**config.mk**
```make
export PLATFORM = asap7
export DESIGN_NAME = seg_shift_ctrl_flat
export DESIGN_NICKNAME = d
export VERILOG_FILES = /design/src/rtl/seg_shift_ctrl_pkg.sv /design/src/rtl/seg_shift_ctrl_if.sv /design/src/rtl/seg_shift_ctrl_phase_tick.sv /design/src/rtl/seg_shift_ctrl.sv /design/src/flat_wrapper.sv
export SDC_FILE = /design/constraint.sdc
export NUM_CORES = 1
export LEC_CHECK = 0
export ABC_AREA = 1
export BUFFER_PORTS_ARGS = -buffer_cell BUFx2_ASAP7_75t_R
export CAP_MARGIN = 10
export CORE_ASPECT_RATIO = 0.7
export CORE_MARGIN = 1.5
export CORE_UTILIZATION = 44
export CORNER = TC
export DETAILED_ROUTE_END_ITERATION = 10
export PLACE_DENSITY = 0.71
export SYNTH_ARGS = -nofsm -noshare
export SYNTH_HDL_FRONTEND = slang
export SYNTH_SLANG_ARGS = --single-unit
```
**constraint.sdc**
```tcl
# times in ps, capacitances in fF
create_clock -name clk -period 660 [get_ports clk]
set_input_delay 99 -clock clk [delete_from_list [all_inputs] [get_ports clk]]
set_output_delay 99 -clock clk [all_outputs]
set_load 0.5 [all_outputs]
```
**src/rtl/seg_shift_ctrl_pkg.sv**
```systemverilog
// Shared definitions for the serial 7-segment shift-out controller:
// state encoding, digit byte width and counter sizing helper.
package seg_shift_ctrl_pkg;

    localparam int SEG_W       = 8;
    localparam int CLK_DIV_DEF = 4;

    typedef enum logic [1:0] {
        ST_IDLE     = 2'd0,
        ST_SHIFT_LO = 2'd1,
        ST_SHIFT_HI = 2'd2,
        ST_LATCH    = 2'd3
    } seg_state_t;

    // Counter width for a modulus n; never narrower than one bit.
    function automatic int cnt_w(input int n);
        return (n > 1) ? $clog2(n) : 1;
    endfunction

endpackage

```
**src/rtl/seg_shift_ctrl_if.sv**
```systemverilog
// Request/status and display-pin bundle of the segment shift-out controller.
// master = requester side, slave = controller side.
interface seg_shift_ctrl_if #(
    parameter int NDIG = 8
);
    import seg_shift_ctrl_pkg::*;

    logic [SEG_W*NDIG-1:0] segnum_in;
    logic                  load;
    logic                  busy;
    logic                  done;
    logic                  seg_clk;
    logic                  seg_dat;
    logic                  seg_le;

    modport master (
        output segnum_in, load,
        input  busy, done, seg_clk, seg_dat, seg_le
    );

    modport slave (
        input  segnum_in, load,
        output busy, done, seg_clk, seg_dat, seg_le
    );

endinterface

```
**src/rtl/seg_shift_ctrl_phase_tick.sv**
```systemverilog
// Phase timer for the shift controller: counts 0..CLK_DIV-1 and flags the
// last cycle of each seg_clk half-period with a 1-cycle phase_end.
module seg_phase_tick
    import seg_shift_ctrl_pkg::*;
#(
    parameter int CLK_DIV = CLK_DIV_DEF
) (
    input  logic clk,
    input  logic rst,
    input  logic clr,
    output logic phase_end
);
    localparam int CW = cnt_w(CLK_DIV);

    logic [CW-1:0] cnt;

    always_ff @(posedge clk) begin
        if (rst || clr || phase_end)
            cnt <= '0;
        else
            cnt <= cnt + CW'(1);
    end

    assign phase_end = (cnt == CW'(CLK_DIV - 1));

endmodule

```
**src/rtl/seg_shift_ctrl.sv**
```systemverilog
// Serial shift-out controller for the shift-register 7-segment display.
// Optional build macro SEG_AUTO_REFRESH_EN adds a periodic self-refresh request.
//   state       | meaning
//   ST_IDLE     | waiting for load / pending / refresh request
//   ST_SHIFT_LO | seg_clk low, current MSB on seg_dat
//   ST_SHIFT_HI | seg_clk high, display samples the bit
//   ST_LATCH    | seg_le high, word transferred to the outputs
module seg_shift_ctrl
    import seg_shift_ctrl_pkg::*;
#(
    parameter int NDIG        = 8,
    parameter int CLK_DIV     = CLK_DIV_DEF,
    parameter int REFRESH_CYC = 1_000_000
) (
    input logic             clk,
    input logic             rst,
    seg_shift_ctrl_if.slave bus
);
    localparam int NB = SEG_W * NDIG;
    localparam int BW = cnt_w(NB);

    if (CLK_DIV < 1 || REFRESH_CYC < 2) begin : g_bad_param
        $error("seg_shift_ctrl: CLK_DIV must be >= 1 and REFRESH_CYC >= 2");
    end

    seg_state_t    state, state_nxt;
    logic [NB-1:0] shreg, shreg_nxt;
    logic [NB-1:0] shadow, shadow_nxt;
    logic [BW-1:0] bit_cnt, bit_cnt_nxt;
    logic          pending, pending_nxt;
    logic          done_nxt;
    logic          req;
    logic          start;
    logic          last_bit;
    logic          phase_end;

`ifdef SEG_AUTO_REFRESH_EN
    localparam int RW = cnt_w(REFRESH_CYC);
    logic [RW-1:0] ref_cnt;
    logic          ref_wrap;

    assign ref_wrap = (ref_cnt == RW'(REFRESH_CYC - 1));

    always_ff @(posedge clk) begin
        if (rst || ref_wrap)
            ref_cnt <= '0;
        else
            ref_cnt <= ref_cnt + RW'(1);
    end

    // A refresh behaves exactly like an external load of the live word.
    assign req = bus.load | ref_wrap;
`else
    assign req = bus.load;
`endif

    assign start    = (state == ST_IDLE) && (req || pending);
    assign last_bit = (bit_cnt == BW'(NB - 1));

    seg_phase_tick #(.CLK_DIV(CLK_DIV)) u_phase (
        .clk       (clk),
        .rst       (rst),
        .clr       (state == ST_IDLE),
        .phase_end (phase_end)
    );

    always_ff @(posedge clk) begin
        if (rst)
            state <= ST_IDLE;
        else
            state <= state_nxt;
    end

    always_comb begin
        state_nxt   = state;
        shreg_nxt   = shreg;
        bit_cnt_nxt = bit_cnt;
        pending_nxt = pending;
        shadow_nxt  = shadow;
        done_nxt    = 1'b0;
        case (state)
            ST_IDLE: begin
                if (start) begin
                    state_nxt   = ST_SHIFT_LO;
                    shreg_nxt   = req ? bus.segnum_in : shadow;
                    bit_cnt_nxt = '0;
                    pending_nxt = 1'b0;
                end
            end
            ST_SHIFT_LO: begin
                if (phase_end)
                    state_nxt = ST_SHIFT_HI;
            end
            ST_SHIFT_HI: begin
                if (phase_end) begin
                    shreg_nxt   = {shreg[NB-2:0], 1'b0};
                    bit_cnt_nxt = bit_cnt + BW'(1);
                    state_nxt   = last_bit ? ST_LATCH : ST_SHIFT_LO;
                end
            end
            ST_LATCH: begin
                if (phase_end) begin
                    state_nxt = ST_IDLE;
                    done_nxt  = 1'b1;
                end
            end
            default: state_nxt = ST_IDLE;
        endcase
        // Requests arriving mid-sequence are queued; the latest word wins.
        if (state != ST_IDLE && req) begin
            pending_nxt = 1'b1;
            shadow_nxt  = bus.segnum_in;
        end
    end

    // Pins are registered from the next state so seg_clk/seg_le never glitch.
    always_ff @(posedge clk) begin
        if (rst) begin
            shreg       <= '0;
            shadow      <= '0;
            bit_cnt     <= '0;
            pending     <= 1'b0;
            bus.busy    <= 1'b0;
            bus.done    <= 1'b0;
            bus.seg_clk <= 1'b0;
            bus.seg_dat <= 1'b0;
            bus.seg_le  <= 1'b0;
        end else begin
            shreg       <= shreg_nxt;
            shadow      <= shadow_nxt;
            bit_cnt     <= bit_cnt_nxt;
            pending     <= pending_nxt;
            bus.busy    <= (state_nxt != ST_IDLE);
            bus.done    <= done_nxt;
            bus.seg_clk <= (state_nxt == ST_SHIFT_HI);
            bus.seg_dat <= ((state_nxt == ST_SHIFT_LO) || (state_nxt == ST_SHIFT_HI)) && shreg_nxt[NB-1];
            bus.seg_le  <= (state_nxt == ST_LATCH);
        end
    end

endmodule

```
**src/flat_wrapper.sv**
```systemverilog
// flat-port wrapper written by rule: the top's interface ports become plain ports
module seg_shift_ctrl_flat import seg_shift_ctrl_pkg::*;
#(
    parameter int NDIG        = 8,
    parameter int CLK_DIV     = CLK_DIV_DEF,
    parameter int REFRESH_CYC = 1_000_000
)
  (clk, rst, bus_segnum_in, bus_load, bus_busy, bus_done, bus_seg_clk, bus_seg_dat, bus_seg_le);
  seg_shift_ctrl_if #(.NDIG(NDIG)) bus_i ();
  input logic clk;
  input logic rst;
  input wire logic [$bits(bus_i.segnum_in)-1:0] bus_segnum_in;
  input wire logic [$bits(bus_i.load)-1:0] bus_load;
  output wire logic [$bits(bus_i.busy)-1:0] bus_busy;
  output wire logic [$bits(bus_i.done)-1:0] bus_done;
  output wire logic [$bits(bus_i.seg_clk)-1:0] bus_seg_clk;
  output wire logic [$bits(bus_i.seg_dat)-1:0] bus_seg_dat;
  output wire logic [$bits(bus_i.seg_le)-1:0] bus_seg_le;
  assign bus_i.segnum_in = bus_segnum_in;
  assign bus_i.load = bus_load;
  assign bus_busy = bus_i.busy;
  assign bus_done = bus_i.done;
  assign bus_seg_clk = bus_i.seg_clk;
  assign bus_seg_dat = bus_i.seg_dat;
  assign bus_seg_le = bus_i.seg_le;
  seg_shift_ctrl #(.NDIG(NDIG), .CLK_DIV(CLK_DIV), .REFRESH_CYC(REFRESH_CYC)) u_core (.clk(clk), .rst(rst), .bus(bus_i));
endmodule
```
# Word-level counts from Yosys, hierarchy flattened

Index checks and enable logic that the tools add are counted.

Register bits: 144
Input bits: 67
Output and inout bits: 5

Add/subtract/negate cells: 2
Equality and inequality tests: 10
Muxes and demuxes: 17
Bitwise gates (word level): 1
Reduce and logical (&&, ||, !) cells: 16

Operators with widths:

| kind                  | count |
|---|---|
| $mux W64              | 3 |
| $pmux W64 S2          | 1 |
| $mux W6               | 2 |
| $pmux W6 S2           | 1 |
| $eq A2 B2 Y1 const B  | 5 |
| $mux W2               | 5 |
| $reduce_bool A2 Y1    | 5 |
| $pmux W2 S4           | 1 |
| $add A6 B1 Y6 const B | 1 |
| $eq A6 B6 Y1 const B  | 1 |
| $eq A2 B1 Y1 const B  | 2 |
| $logic_or A1 B1 Y1    | 4 |
| $mux W1               | 4 |
| $logic_and A1 B1 Y1   | 3 |
| $reduce_and A3 Y1     | 1 |
| $add A2 B1 Y2 const B | 1 |
| $logic_not A2 Y1      | 1 |
| $ne A2 B1 Y1 const B  | 1 |
| $ne A2 B2 Y1 const B  | 1 |
| $reduce_and A2 Y1     | 1 |
| $reduce_or A2 Y1      | 1 |
| $not A1 Y1            | 1 |

# Logic depth before layout (Yosys ltp)

Gate-level depths: netlist of the first run.

Depth in word-level cells: 7
Depth in mapped cells: 9
Depth with buffers taken out: 7

# Modules after synthesis

A second synthesis of the first run with hierarchy kept.

Cell total of the unflattened synthesis: 767
Area total of the unflattened synthesis: 102.381 sq um

By module, submodules not included:

| module         | instances | cells an instance | area an instance (sq um) | seq. area each (sq um) |
|---|---|---|---|---|
| seg_shift_ctrl | 1         | 759               | 101.039                  | 41.407 |
| seg_phase_tick | 1         | 8                 | 1.341                    | 0.583 |

# Least setup slack after synthesis of the first run

No wires, ideal clock.

Path kind: in2reg
From: input port bus_load
To: register u_core.bus.seg_dat (netlist name)
Setup time: 20.9 ps
Arrival: 260.3 ps
Data required time: 639.1 ps
Setup slack: 378.8 ps
Stages: 8
Path buffers: 2
Path through: BUFx3 > INVx1 > NAND2x1 > NAND2x2 > BUFx4f > AND3x1 > NAND2x1 > AOI21x1

Cells in the longest elaborated chain, start to end: 7
Elaborated cells on any way between the ends: 11
Those cells by class: eq/ne: 2; mux: 5; reduce/logical: 4

RTL lines:

| element                                      | line                  | RTL |
|---|---|---|
| from (decl)                                  | flat_wrapper.sv:13    | `input wire logic [$bits(bus_i.load)-1:0] bus_load;` |
| $logic_or A1 B1 Y1                           | seg_shift_ctrl.sv:57  | `assign start = (state == ST_IDLE) && (req \|\| pending);` |
| $logic_and A1 B1 Y1                          | seg_shift_ctrl.sv:57  |  |
| $mux W2                                      | seg_shift_ctrl.sv:83  | `if (start) begin` |
| $pmux W2 S4                                  | seg_shift_ctrl.sv:81  | `case (state)` |
| $eq A2 B1 Y1 or $eq A2 B2 Y1 (tied branches) | seg_shift_ctrl.sv:136 | `bus.seg_dat <= ((state_nxt == ST_SHIFT_LO) \|\| (state_nxt == ST_SHIFT_HI)) && shreg_nxt[NB-1];` |
| $logic_or A1 B1 Y1                           | seg_shift_ctrl.sv:136 |  |
| $logic_and A1 B1 Y1 (*)                      | seg_shift_ctrl.sv:136 |  |

Every way passes the cells marked *; elsewhere a longest branch is shown, timed or not. The select of a mux whose other input is x is not followed.
A chain may end at the register's enable or synchronous reset.

# Final worst setup path of the first run

From: register u_core.state[0]
To: register u_core.bus.busy (netlist name)

Cells in the longest elaborated chain, start to end: 5
Elaborated cells on any way between the ends: 11
Those cells by class: eq/ne: 3; mux: 5; reduce/logical: 3

RTL lines:

| element                | line                                       | RTL |
|---|---|---|
| from (decl)            | seg_shift_ctrl.sv:26                       | `seg_state_t state, state_nxt;` |
| from (signal assigned) | seg_shift_ctrl.sv:71                       | `state <= state_nxt;` |
| $logic_not A2 Y1       | seg_shift_ctrl.sv:57, seg_shift_ctrl.sv:81 |  |
| $logic_and A1 B1 Y1    | seg_shift_ctrl.sv:57                       |  |
| $mux W2                | seg_shift_ctrl.sv:83                       |  |
| $pmux W2 S4 (*)        | seg_shift_ctrl.sv:81                       |  |
| $reduce_bool A2 Y1 (*) | seg_shift_ctrl.sv:133                      | `bus.busy <= (state_nxt != ST_IDLE);` |

Every way passes the cells marked *; elsewhere a longest branch is shown, timed or not.

==> summary.txt, run 1 <==
Timing
  – Unrepaired setup endpoints after global routing: no
  – Fin Setup TNS: 0 ps
  – Pins over their slew limit: 0
  – Rel. slew slack: 17.2%
  – Final hold viol count: 0
  – Final setup vio count: 0
  – Skew final: 5.51 ps
  – Final setup margin: 227 ps
  – Period utilization: 65.6%
  – Minimum clock period: 433 ps
  – Fmax: 2310 MHz
  – Transition time of the tightest slew-check pin: 265 ps

Pwr
  – Static leakage: 93.6 nW
  – Sw Ratio: 25.6%
  – Seq pwr share: 47.1%
  – Logic gate share of total power: 14.7%
  – Pint: 463 µW
  – P_sw: 160 µW
  – Clock power frac: 38.2%
  – Worst VDD drop: 1.69 mV
  – Pwr dens: 5590 nW/µm²

Hold path
  – Hold Path Class: in -> reg
  – Hold Crit Depth: 2
  – Hold EP: u_core.shadow[21]$_SDFFE_PP0P_
  – Hold_sp: bus_segnum_in[21]

Worst setup path
  – CP Launch Type: flip-flop
  – CP max stage cell: DFFHQNx1
  – Crit Path Category: reg -> reg
  – Buffers plus inverters on the worst setup path: 2
  – CP Cell Sequence: INVx2 -> NOR2x2 -> NAND2x2 -> BUFx3 -> AND2x2 -> NAND2x1 -> OA21x2
  – Worst R2R End: u_core.bus.busy$_SDFF_PP0_
  – CP Capture Type: flip-flop
  – Worst path required time: 736 ps
  – Setup slack, reg-to-reg: 227 ps
  – Maximum fanout along the worst path: 34
  – Reg2Reg Launch Point: u_core.state[0]$_SDFF_PP0_
  – Critical Path Source: u_core.state[0]$_SDFF_PP0_
  – Max incr delay on CP: 86 ps
  – WP data arrival: 509 ps
  – Cell family with most CP delay: simple AND/OR/NAND/NOR gates
  – Reg2reg path depth: 7

Synthesis
  – Seq cells post-synth: 144
  – Syn nets: 831
  – Area fraction in and, or, nand and nor cells after synthesis: 21.4%
  – Largest family of logic cells by synthesized area: compound AO/OA/AOI/OAI gates
  – Complex-gate fraction of the synthesized area: 31.0%
  – Sequential area share after synthesis: 40.4%
  – Post-synthesis adder-cell area fraction: 0%
  – Mean Syn Cell Area: 0.136 µm²
  – Post-synthesis instance total: 764
  – XOR/XNOR Fraction of Synth Area: 0%
  – Distinct cells, synth: 26
  – Synthesized cell area: 104 µm²
  – Warnings, synthesis: 1

Global routing
  – GR Util All Layers: 6.77%
  – First-pass GRT wire length: 2.96 mm
  – Aggregate global routing overflow: 0
  – Vias in the first global route: 5,882
  – Largest net degree at the start of global routing: 96

CTS
  – Root buf cell: BUFx4
  – Post-CTS Hold Buffers: 0
  – CTS max path bufs: 2
  – H-tree level count: 4
  – Clock Sinks: 144
  – Post-CTS sizing: 0
  – CTS buffer count: 17
  – Worst skew pair latency: 85 ps
  – Clock slew at reported path FFs: 16 ps
  – Post-CTS Setup Inserts: 0
  – CTS tree: built

Detailed routing
  – Routed wire length: 1.86 mm
  – Post-DR wirelength/cell: 2.07 µm
  – ANT nets after route: 0
  – Vias/cell: 7.41
  – Drc violations: 0
  – DR iter-0 viols: 220
  – Drt first pass iters: 4
  – Via Count: 6,658

Cells and area
  – ANT cells: 0
  – Share of cells above drive strength 1: 35.2%
  – FF/Latch Area: 42.0 µm²
  – Commonest non-fill, non-tap cells in the layout: DFFHQNx1 (144), NAND2x1 (131), NOR2x1 (79)
  – Nets: 859
  – Post-layout util: 47.9%
  – FILL cells: 1,134
  – Layout overhead on the synthesized area: 7.24%
  – Multi-input logic area: 54.4 µm²
  – Commonest non-fill, non-tap cell in the layout: DFFHQNx1

Die
  – Die ar.: 339 µm²
  – CORE AREA: 232 µm²
  – I/O Pins: 72
  – Die height: 15.9 µm
  – Die Span X: 21.4 µm
  – Row cnt: 47
  – Initial Utilization: 44.7%

Job
  – Max Cap Viol: 0

Place
  – Routability cong.: 0.533
  – Detailed Place HPWL: 1.18 mm
  – Place WS: 168 ps
  – Port-buffer cells: 71

Status
  – Status: finished, final reports clean
[per-layer routing]
layer  wire (µm)  share of wire (%)  vias to the layer above  track usage (%)
M6             0                  0                        0                0
M5            74                4.0                        0             2.53
M4           157                8.5                       53             2.37
M3           759                 41                      304             10.9
M7             0                  0                        -                0
M1             -                  -                     2686                -
M2           866                 47                     3615             17.6
[worst max path at each step]
stage | endpoint | slack [ps] | cells after the start
after floorplan | u_core.bus.seg_dat$_SDFF_PP0_ | 379 | 8
after global placement | u_core.shreg[30]$_SDFFE_PP0P_ | 169 | 8
after detailed placement | u_core.shreg[7]$_SDFFE_PP0P_ | 168 | 8
after CTS | u_core.bus.seg_dat$_SDFF_PP0_ | 231 | 8
after global routing | u_core.bus.seg_dat$_SDFF_PP0_ | 205 | 8
final | u_core.bus.busy$_SDFF_PP0_ | 227 | 7
[stage by stage]
stage	total power [mW]	instances	cell area [µm²]	hold slack, ps
2_1_floorplan	0.381	764	104	52.3
3_3_place_gp	0.392	867	106	53.8
3_5_place_dp	0.392	867	106	54.5
4_1_cts	0.625	898	111	45.4
5_1_grt	0.638	898	111	43.4
6_report	0.623	898	111	47.1
[cell type report]
| class | instances | area share (%) |
|---|---|---|
| inverters | 29 | 1.20 |
| clock buffers | 28 | 4.18 |
| repair buffers | 79 | 5.41 |
| clock inverters | 3 | 0.196 |
| well taps | 94 | 2.46 |
| flip-flops and latches | 144 | 37.7 |
| multi-input cells | 521 | 48.8 |
[flip-flops by register name (all words and copies together), names as in the netlist]
signal              count
u_core.u_phase.cnt      2
u_core.bus.busy         1
u_core.bus.done         1
u_core.bus.seg_dat      1
u_core.pending          1
u_core.bit_cnt          6
u_core.shadow          64
u_core.state            2
u_core.shreg           64
u_core.bus.seg_le       1
u_core.bus.seg_clk      1
[synth_stat cells]
cell | count | area [µm²]
DFFHQNx1 | 144 | 42.0
NAND2x1 | 131 | 11.5
NOR2x1 | 79 | 6.91
OA21x2 | 76 | 7.76
OA211x2 | 64 | 7.46
AOI21x1 | 51 | 5.95
BUFx2 | 40 | 2.92
OAI22x1 | 36 | 5.25
INVx1 | 26 | 1.14
BUFx3 | 18 | 1.57
OR3x1 | 18 | 1.57
OA22x2 | 17 | 2.48
AO21x1 | 14 | 1.22
AOI22x1 | 9 | 1.31
BUFx6f | 8 | 1.17
AND2x2 | 6 | 0.525
AND3x1 | 5 | 0.437
OAI21x1 | 5 | 0.583
BUFx4f | 4 | 0.467
NAND2x2 | 3 | 0.437
NOR2x2 | 3 | 0.437
INVx2 | 2 | 0.117
NOR3x1 | 2 | 0.321
AND4x1 | 1 | 0.102
AOI211x1 | 1 | 0.175
INVx3 | 1 | 0.0729
[power groups by stage]
stage / Sequential [mW] / Clock [mW] / Combinational, mW
6_report: 0.293 / 0.238 / 0.0916
4_1_cts: 0.293 / 0.240 / 0.0919
3_5_place_dp: 0.301 / 0 / 0.0914
2_1_floorplan: 0.299 / 0 / 0.0818
5_1_grt: 0.294 / 0.248 / 0.0967
3_3_place_gp: 0.301 / 0 / 0.0910
[logic make-up (layout without fill, tap and decap cells)]
logic type	after synthesis	in the layout
buffers and inverters	99	139
flip-flops	144	144
AND/OR/NAND/NOR	248	248
AO/OA/AOI/OAI	273	273
No activity file was read; power rests on OpenSTA's default activity.
==> run 2, diff against run 1 <==
- ABC_AREA: 1 -> 0
- PLACE_DENSITY: 0.71 -> 0.73
- clock period: 660 -> 360 ps (I/O delays scaled with it)
==> summary.txt, run 2 <==
Die
  – CORE AREA: 223 µm² (was 232 µm²)
  – Initial Utilization: 44.8% (was 44.7%)
  – Die ar.: 328 µm² (was 339 µm²)
  – Die Span X: 21.0 µm (was 21.4 µm)
  – Die height: 15.6 µm (was 15.9 µm)
  – Row cnt: 46 (was 47)
  – I/O Pins: 72 (unchanged)

Worst setup path
  – Max incr delay on CP: 75 ps (was 86 ps)
  – Worst path required time: 422 ps (was 736 ps)
  – CP Launch Type: flip-flop (unchanged)
  – Crit Path Category: reg -> reg (unchanged)
  – CP Capture Type: flip-flop (unchanged)
  – Cell family with most CP delay: flip-flops (was simple AND/OR/NAND/NOR gates)
  – Buffers plus inverters on the worst setup path: 2 (unchanged)
  – CP max stage cell: DFFHQNx1 (unchanged)
  – CP Cell Sequence: INVx2 -> OR4x1 -> BUFx3 -> OA22x2 -> OA21x2 -> NOR2x1 (was INVx2 -> NOR2x2 -> NAND2x2 -> BUFx3 -> AND2x2 -> NAND2x1 -> OA21x2)
  – WP data arrival: 377 ps (was 509 ps)
  – Maximum fanout along the worst path: 33 (was 34)

Synthesis
  – Syn nets: 787 (was 831)
  – Mean Syn Cell Area: 0.139 µm² (was 0.136 µm²)
  – Post-synth top flop: DFFHQNx1 (unchanged)
  – Top cells by count, synth: DFFHQNx1 (144), NAND2x1 (128), OA21x2 (125), OA211x2 (69), NOR2x1 (66) (was DFFHQNx1 (144), NAND2x1 (131), NOR2x1 (79), OA21x2 (76), OA211x2 (64))
  – Top post-synthesis cells by area: DFFHQNx1 (42%), OA21x2 (13%), NAND2x1 (11%), OA22x2 (9.0%), OA211x2 (8.0%) (was DFFHQNx1 (40%), NAND2x1 (11%), OA21x2 (7.5%), OA211x2 (7.2%), NOR2x1 (6.7%))
  – Most frequent cell after synthesis: DFFHQNx1 (unchanged)
  – Distinct cells, synth: 30 (was 26)
  – Post-synthesis instance total: 720 (was 764)
  – Synthesized cell area: 100 µm² (was 104 µm²)
  – Sequential area share after synthesis: 42.0% (was 40.4%)
  – Async SR Flop Fraction: 0% (unchanged)
  – Share of the synthesized area in the top cell type: 42.0% (was 40.4%)
  – Warnings, synthesis: 1 (unchanged)
  – Seq cells post-synth: 144 (unchanged)
  – Cell accounting for the most synthesized area: DFFHQNx1 (unchanged)

Timing
  – Fin Setup TNS: 0 ps (unchanged)
  – Fmax: 3180 MHz (was 2310 MHz)
  – Minimum clock period: 315 ps (was 433 ps)
  – Hold slack: 4.00 ps (was 47.1 ps)
  – Period utilization: 87.4% (was 65.6%)
  – Unrepaired setup endpoints after global routing: no (unchanged)
  – Skew final: 6.04 ps (was 5.51 ps)
  – Pins over their slew limit: 0 (unchanged)
  – Final setup vio count: 0 (unchanged)
  – Transition time of the tightest slew-check pin: 260 ps (was 265 ps)
  – Rel. slew slack: 18.9% (was 17.2%)
  – Final hold viol count: 0 (unchanged)

Global routing
  – Vias in the first global route: 5,766 (was 5,882)
  – Aggregate global routing overflow: 0 (unchanged)
  – Largest net degree at the start of global routing: 97 (was 96)
  – First-pass GRT wire length: 2.79 mm (was 2.96 mm)
  – GR Util All Layers: 6.43% (was 6.77%)

Place
  – Port-buffer cells: 71 (unchanged)
  – Detailed Place HPWL: 1.09 mm (was 1.18 mm)
  – Routability cong.: 0.539 (was 0.533)
  – Placed instance count: 828 (was 867)

Cells and area
  – Post-layout util: 51.0% (was 47.9%)
  – Share of cells above drive strength 1: 54.0% (was 35.2%)
  – ANT cells: 0 (unchanged)
  – Finished Layout Cells: 902 (was 898)
  – Biggest regs: u_core.shadow: 64 flops, u_core.shreg: 64 flops, u_core.bit_cnt: 6 flops (unchanged)
  – Commonest non-fill, non-tap cells in the layout: DFFHQNx1 (144), NAND2x1 (128), OA21x2 (125) (was DFFHQNx1 (144), NAND2x1 (131), NOR2x1 (79))
  – Nets: 864 (was 859)
  – Commonest non-fill, non-tap cell in the layout: DFFHQNx1 (unchanged)
  – Layout overhead on the synthesized area: 13.8% (was 7.24%)

CTS
  – Worst skew pair latency: 85 ps (about the same)
  – Clock Sinks: 144 (unchanged)
  – Root buf cell: BUFx4 (unchanged)
  – Post-CTS sizing: 0 (unchanged)
  – H-tree level count: 4 (unchanged)
  – CTS tree: built (unchanged)
  – Post-CTS Hold Buffers: 0 (unchanged)
  – Clock slew at reported path FFs: 16 ps (about the same)
  – CTS buffer count: 17 (unchanged)
  – CTS max path bufs: 2 (unchanged)
  – Post-CTS Setup Inserts: 0 (unchanged)

Detailed routing
  – Post-DR wirelength/cell: 1.95 µm (was 2.07 µm)
  – DR iter-0 viols: 138 (was 220)
  – Drt first pass iters: 3 (was 4)
  – ANT nets after route: 0 (unchanged)
  – Via Count: 6,583 (was 6,658)
  – Routed wire length: 1.76 mm (was 1.86 mm)
  – Drc violations: 0 (unchanged)
  – Vias/cell: 7.30 (was 7.41)

Pwr
  – Pwr dens: 11,400 nW/µm² (was 5590 nW/µm²)
  – Static leakage: 102 nW (was 93.6 nW)
  – Worst VDD drop: 3.43 mV (was 1.69 mV)

Job
  – Max Cap Viol: 0 (unchanged)

Status
  – Status: finished, final reports clean (unchanged)

Hold path
  – Hold Path Class: in -> reg (unchanged)
run 2: cell count changes in the layout (fill, tap and decap cells not counted), moves of 13 or more:
| cell | change |
|---|---|
| OR3x1 | -15 |
| NOR2x1 | -13 |
| OA21x2 | +49 |
| INVx1 | -13 |
| AOI21x1 | -47 |
| BUFx2 | +37 |
| OA22x2 | +45 |
| OAI22x1 | -35 |
run 2: final timing paths:
check | start | endpoint | slack, ps | cells after the start
setup / recovery | u_core.state[0]$_SDFF_PP0_ | u_core.shreg[40]$_SDFFE_PP0P_ | 45 | 6
hold / removal | bus_segnum_in[7] | u_core.shadow[7]$_SDFFE_PP0P_ | 4 | 2
setup reg to reg | u_core.state[0]$_SDFF_PP0_ | u_core.shreg[40]$_SDFFE_PP0P_ | 45 | 6
hold reg to reg | u_core.pending$_SDFFE_PP0P_ | u_core.pending$_SDFFE_PP0P_ | 60 | 1
run 2: area by class of cell:
| type | count | area, µm² |
|---|---|---|
| clock inverters | 8 | 1.24 |
| fillers | 1082 | 110 |
| clock buffers | 24 | 5.73 |
| inverters | 16 | 0.758 |
| flip-flops and latches | 144 | 42.0 |
| repair buffers | 125 | 9.68 |
| well taps | 92 | 2.68 |
| multi-input cells | 493 | 51.7 |
run 2: metal layers:
| metal | wire (µm) | GRT usage [%] | vias to the layer above | share of wire (%) |
|---|---|---|---|---|
| M1 | - | - | 2662 | - |
| M2 | 830 | 17.0 | 3619 | 47 |
| M5 | 55 | 2.04 | 0 | 3.1 |
| M6 | 0 | 0 | 0 | 0 |
| M7 | 0 | 0 | - | 0 |
| M4 | 106 | 2.19 | 63 | 6.0 |
| M3 | 763 | 10.5 | 239 | 43 |
run 2: power by group:
| group | total [mW] | switching (mW) | internal, mW |
|---|---|---|---|
| Sequential | 0.539 | 0.0189 | 0.520 |
| Clock | 0.563 | 0.210 | 0.353 |
| Combinational | 0.195 | 0.0900 | 0.104 |
| Total | 1.30 | 0.319 | 0.978 |
run 2: per-stage QoR:
| step | total power [mW] | setup WS [ps] | cell area, µm² |
|---|---|---|---|
| 2_1_floorplan | 0.717 | 86.0 | 100 |
| 3_3_place_gp | 0.740 | 63.9 | 104 |
| 3_5_place_dp | 0.741 | 60.5 | 104 |
| 4_1_cts | 1.29 | 55.9 | 111 |
| 5_1_grt | 1.33 | 39.9 | 114 |
| 6_report | 1.30 | 45.4 | 114 |
run 2: worst reg2reg max path: cells and delay by family (launching register included):
family / cells / stage delay (ps)
DFF: 1 / 75
AOI/OAI and AO/OA: 2 / 74
and+or+nand+nor: 2 / 72
buffers and inverters: 2 / 71
run 2: logic make-up after synthesis:
family,synth area share (%)
compound gates,31.2
xor+xnor,0.802
buf+inv,6.30
flops,42.0
simple gates,19.7
==> run 3, diff against run 2 <==
--- a/config.mk
+++ b/config.mk
@@ -15,2 +15,3 @@
 export DETAILED_ROUTE_END_ITERATION = 10
+export GPL_TIMING_DRIVEN = 0
 export PLACE_DENSITY = 0.73
==> constraint.sdc (replaced) <==
# times in ps, capacitances in fF
create_clock -name clk -period 360 [get_ports clk]
set_input_delay 36 -clock clk [delete_from_list [all_inputs] [get_ports clk]]
set_output_delay 36 -clock clk [all_outputs]
set_load 0.5 [all_outputs]
==> summary.txt, run 3 (synthesized netlist as in run 2, its figures left out) <==
Pwr
  – Seq pwr share: 42.0% (was 41.6%)
  – Pwr dens: 10,400 nW/µm² (was 11,400 nW/µm²)
  – Sw Ratio: 25.0% (was 24.6%)
  – P_sw: 322 µW (was 319 µW)
  – Tot Pwr: 1.29 mW (was 1.30 mW)
  – Clock power frac: 40.6% (was 43.4%)
  – Logic gate share of total power: 17.4% (was 15.0%)
  – Pint: 964 µW (was 978 µW)
  – Worst VDD drop: 3.95 mV (was 3.43 mV)
  – Static leakage: 112 nW (was 102 nW)

Die
  – Row cnt: 46 (unchanged)
  – Initial Utilization: 44.8% (unchanged)
  – I/O Pins: 72 (unchanged)
  – Die ar.: 328 µm² (unchanged)
  – CORE AREA: 223 µm² (unchanged)
  – Die Span X: 21.0 µm (unchanged)
  – Die height: 15.6 µm (unchanged)

Hold path
  – Hold Path Class: in -> reg (unchanged)

Cells and area
  – ANT cells: 0 (unchanged)
  – Nets: 1,007 (was 864)
  – Commonest non-fill, non-tap cells in the layout: BUFx2 (241), DFFHQNx1 (144), NAND2x1 (128) (was DFFHQNx1 (144), NAND2x1 (128), OA21x2 (125))
  – Post-layout util: 55.2% (was 51.0%)
  – Layout overhead on the synthesized area: 23.3% (was 13.8%)
  – Finished Layout Cells: 1,044 (was 902)
  – Share of cells above drive strength 1: 60.7% (was 54.0%)
  – Biggest regs: u_core.shadow: 64 flops, u_core.shreg: 64 flops, u_core.bit_cnt: 6 flops (unchanged)
  – Commonest non-fill, non-tap cell in the layout: BUFx2 (was DFFHQNx1)

Timing
  – Unrepaired setup endpoints after global routing: no (unchanged)
  – Rel. slew slack: 78.0% (was 18.9%)
  – Minimum clock period: 302 ps (was 315 ps)
  – Pins over their slew limit: 0 (unchanged)
  – Skew final: 12.9 ps (was 6.04 ps)
  – Hold slack: 6.82 ps (was 4.00 ps)
  – Fin Setup TNS: 0 ps (unchanged)
  – Final setup vio count: 0 (unchanged)
  – Final hold viol count: 0 (unchanged)
  – Fmax: 3310 MHz (was 3180 MHz)
  – Period utilization: 83.9% (was 87.4%)
  – Transition time of the tightest slew-check pin: 70.4 ps (was 260 ps)

Job
  – Max Cap Viol: 0 (unchanged)

CTS
  – Clock Sinks: 144 (unchanged)
  – Post-CTS Setup Inserts: 0 (unchanged)
  – Post-CTS Hold Buffers: 97 (was 0)
  – Worst skew pair latency: 93 ps (was 85 ps)
  – CTS buffer count: 17 (unchanged)
  – H-tree level count: 4 (unchanged)
  – CTS tree: built (unchanged)
  – Clock slew at reported path FFs: 16 ps (about the same)
  – CTS max path bufs: 2 (unchanged)
  – Post-CTS sizing: 0 (unchanged)
  – Root buf cell: BUFx4 (unchanged)

Global routing
  – GR Util All Layers: 7.83% (was 6.43%)
  – First-pass GRT wire length: 3.33 mm (was 2.79 mm)
  – Largest net degree at the start of global routing: 17 (was 97)
  – Aggregate global routing overflow: 0 (unchanged)
  – Vias in the first global route: 6,817 (was 5,766)

Worst setup path
  – Crit Path Category: reg -> reg (unchanged)
  – WP data arrival: 374 ps (was 377 ps)
  – CP Launch Type: flip-flop (unchanged)
  – Setup slack, reg-to-reg: 58 ps (was 45 ps)
  – Worst path required time: 432 ps (was 422 ps)
  – Maximum fanout along the worst path: 10 (was 33)
  – CP Capture Type: flip-flop (unchanged)

Detailed routing
  – ANT nets after route: 0 (unchanged)
  – Vias/cell: 7.13 (was 7.30)
  – Via Count: 7,439 (was 6,583)
  – Routed wire length: 2.11 mm (was 1.76 mm)
  – Drc violations: 0 (unchanged)
  – Post-DR wirelength/cell: 2.02 µm (was 1.95 µm)
  – DR iter-0 viols: 178 (was 138)
  – Drt first pass iters: 4 (was 3)

Place
  – Routability cong.: 0.541 (was 0.539)
  – Placed instance count: 881 (was 828)
  – Port-buffer cells: 69 (was 71)
  – Detailed Place HPWL: 1.39 mm (was 1.09 mm)

Status
  – Status: finished, final reports clean (unchanged)
-- run 3: cell count changes in the layout (fill, tap and decap cells not counted), sizes merged --
cell and delta:
BUF +143, CKINVDC -2, INV +1
-- run 3: path summary, 6_finish.rpt --
check / startpoint / end / cells after the start
setup / recovery: u_core.state[0]$_SDFF_PP0_ / u_core.bit_cnt[3]$_SDFFE_PP0P_ / 7
hold / removal: bus_load / u_core.pending$_SDFFE_PP0P_ / 4
setup reg to reg: u_core.state[0]$_SDFF_PP0_ / u_core.bit_cnt[3]$_SDFFE_PP0P_ / 7
hold reg to reg: u_core.pending$_SDFFE_PP0P_ / u_core.pending$_SDFFE_PP0P_ / 1
-- run 3: metal layers --
metal	track usage, %	part of all wire, %	wire [µm]	vias up
M7	0	0	0	-
M6	0	0	0	0
M5	2.19	3.3	69	0
M4	2.45	7.9	166	65
M3	13.5	43	908	386
M2	20.3	46	965	4041
M1	-	-	-	2947
-- run 3: layout make-up --
type	count	area, µm²
Tap cell	92	2.68
Timing Repair Buffer	201	14.7
Fill cell	1110	100
Multi-Input combinational cell	493	51.7
Clock buffer	24	5.28
Sequential cell	144	42.0
Buffer	67	5.55
Inverter	16	0.744
Clock inverter	7	0.685
-- run 3: critical path: stages (launching register included) --
cell and delay, ps:
DFFHQNx1 76, INVx2 18, OR4x1 42, BUFx6f 25, BUFx12f 21, OR4x1 43
XOR2x2 37, AND2x4 18
-- run 3: power groups by stage --
| stage | registers (mW) | clock network [mW] | logic [mW] |
|---|---|---|---|
| global route | 0.541 | 0.543 | 0.235 |
| detailed placement | 0.555 | 0 | 0.199 |
| finish | 0.540 | 0.522 | 0.224 |
| floorplan | 0.553 | 0 | 0.164 |
| global placement | 0.555 | 0 | 0.198 |
| CTS | 0.540 | 0.526 | 0.218 |
-- run 3: per-stage QoR --
stage               instance area (µm²)  worst slack, ps
floorplan                           100             86.0
global placement                    108             70.9
detailed placement                  108             70.1
CTS                                 121             63.4
global route                        123             53.1
finish                              123             58.0
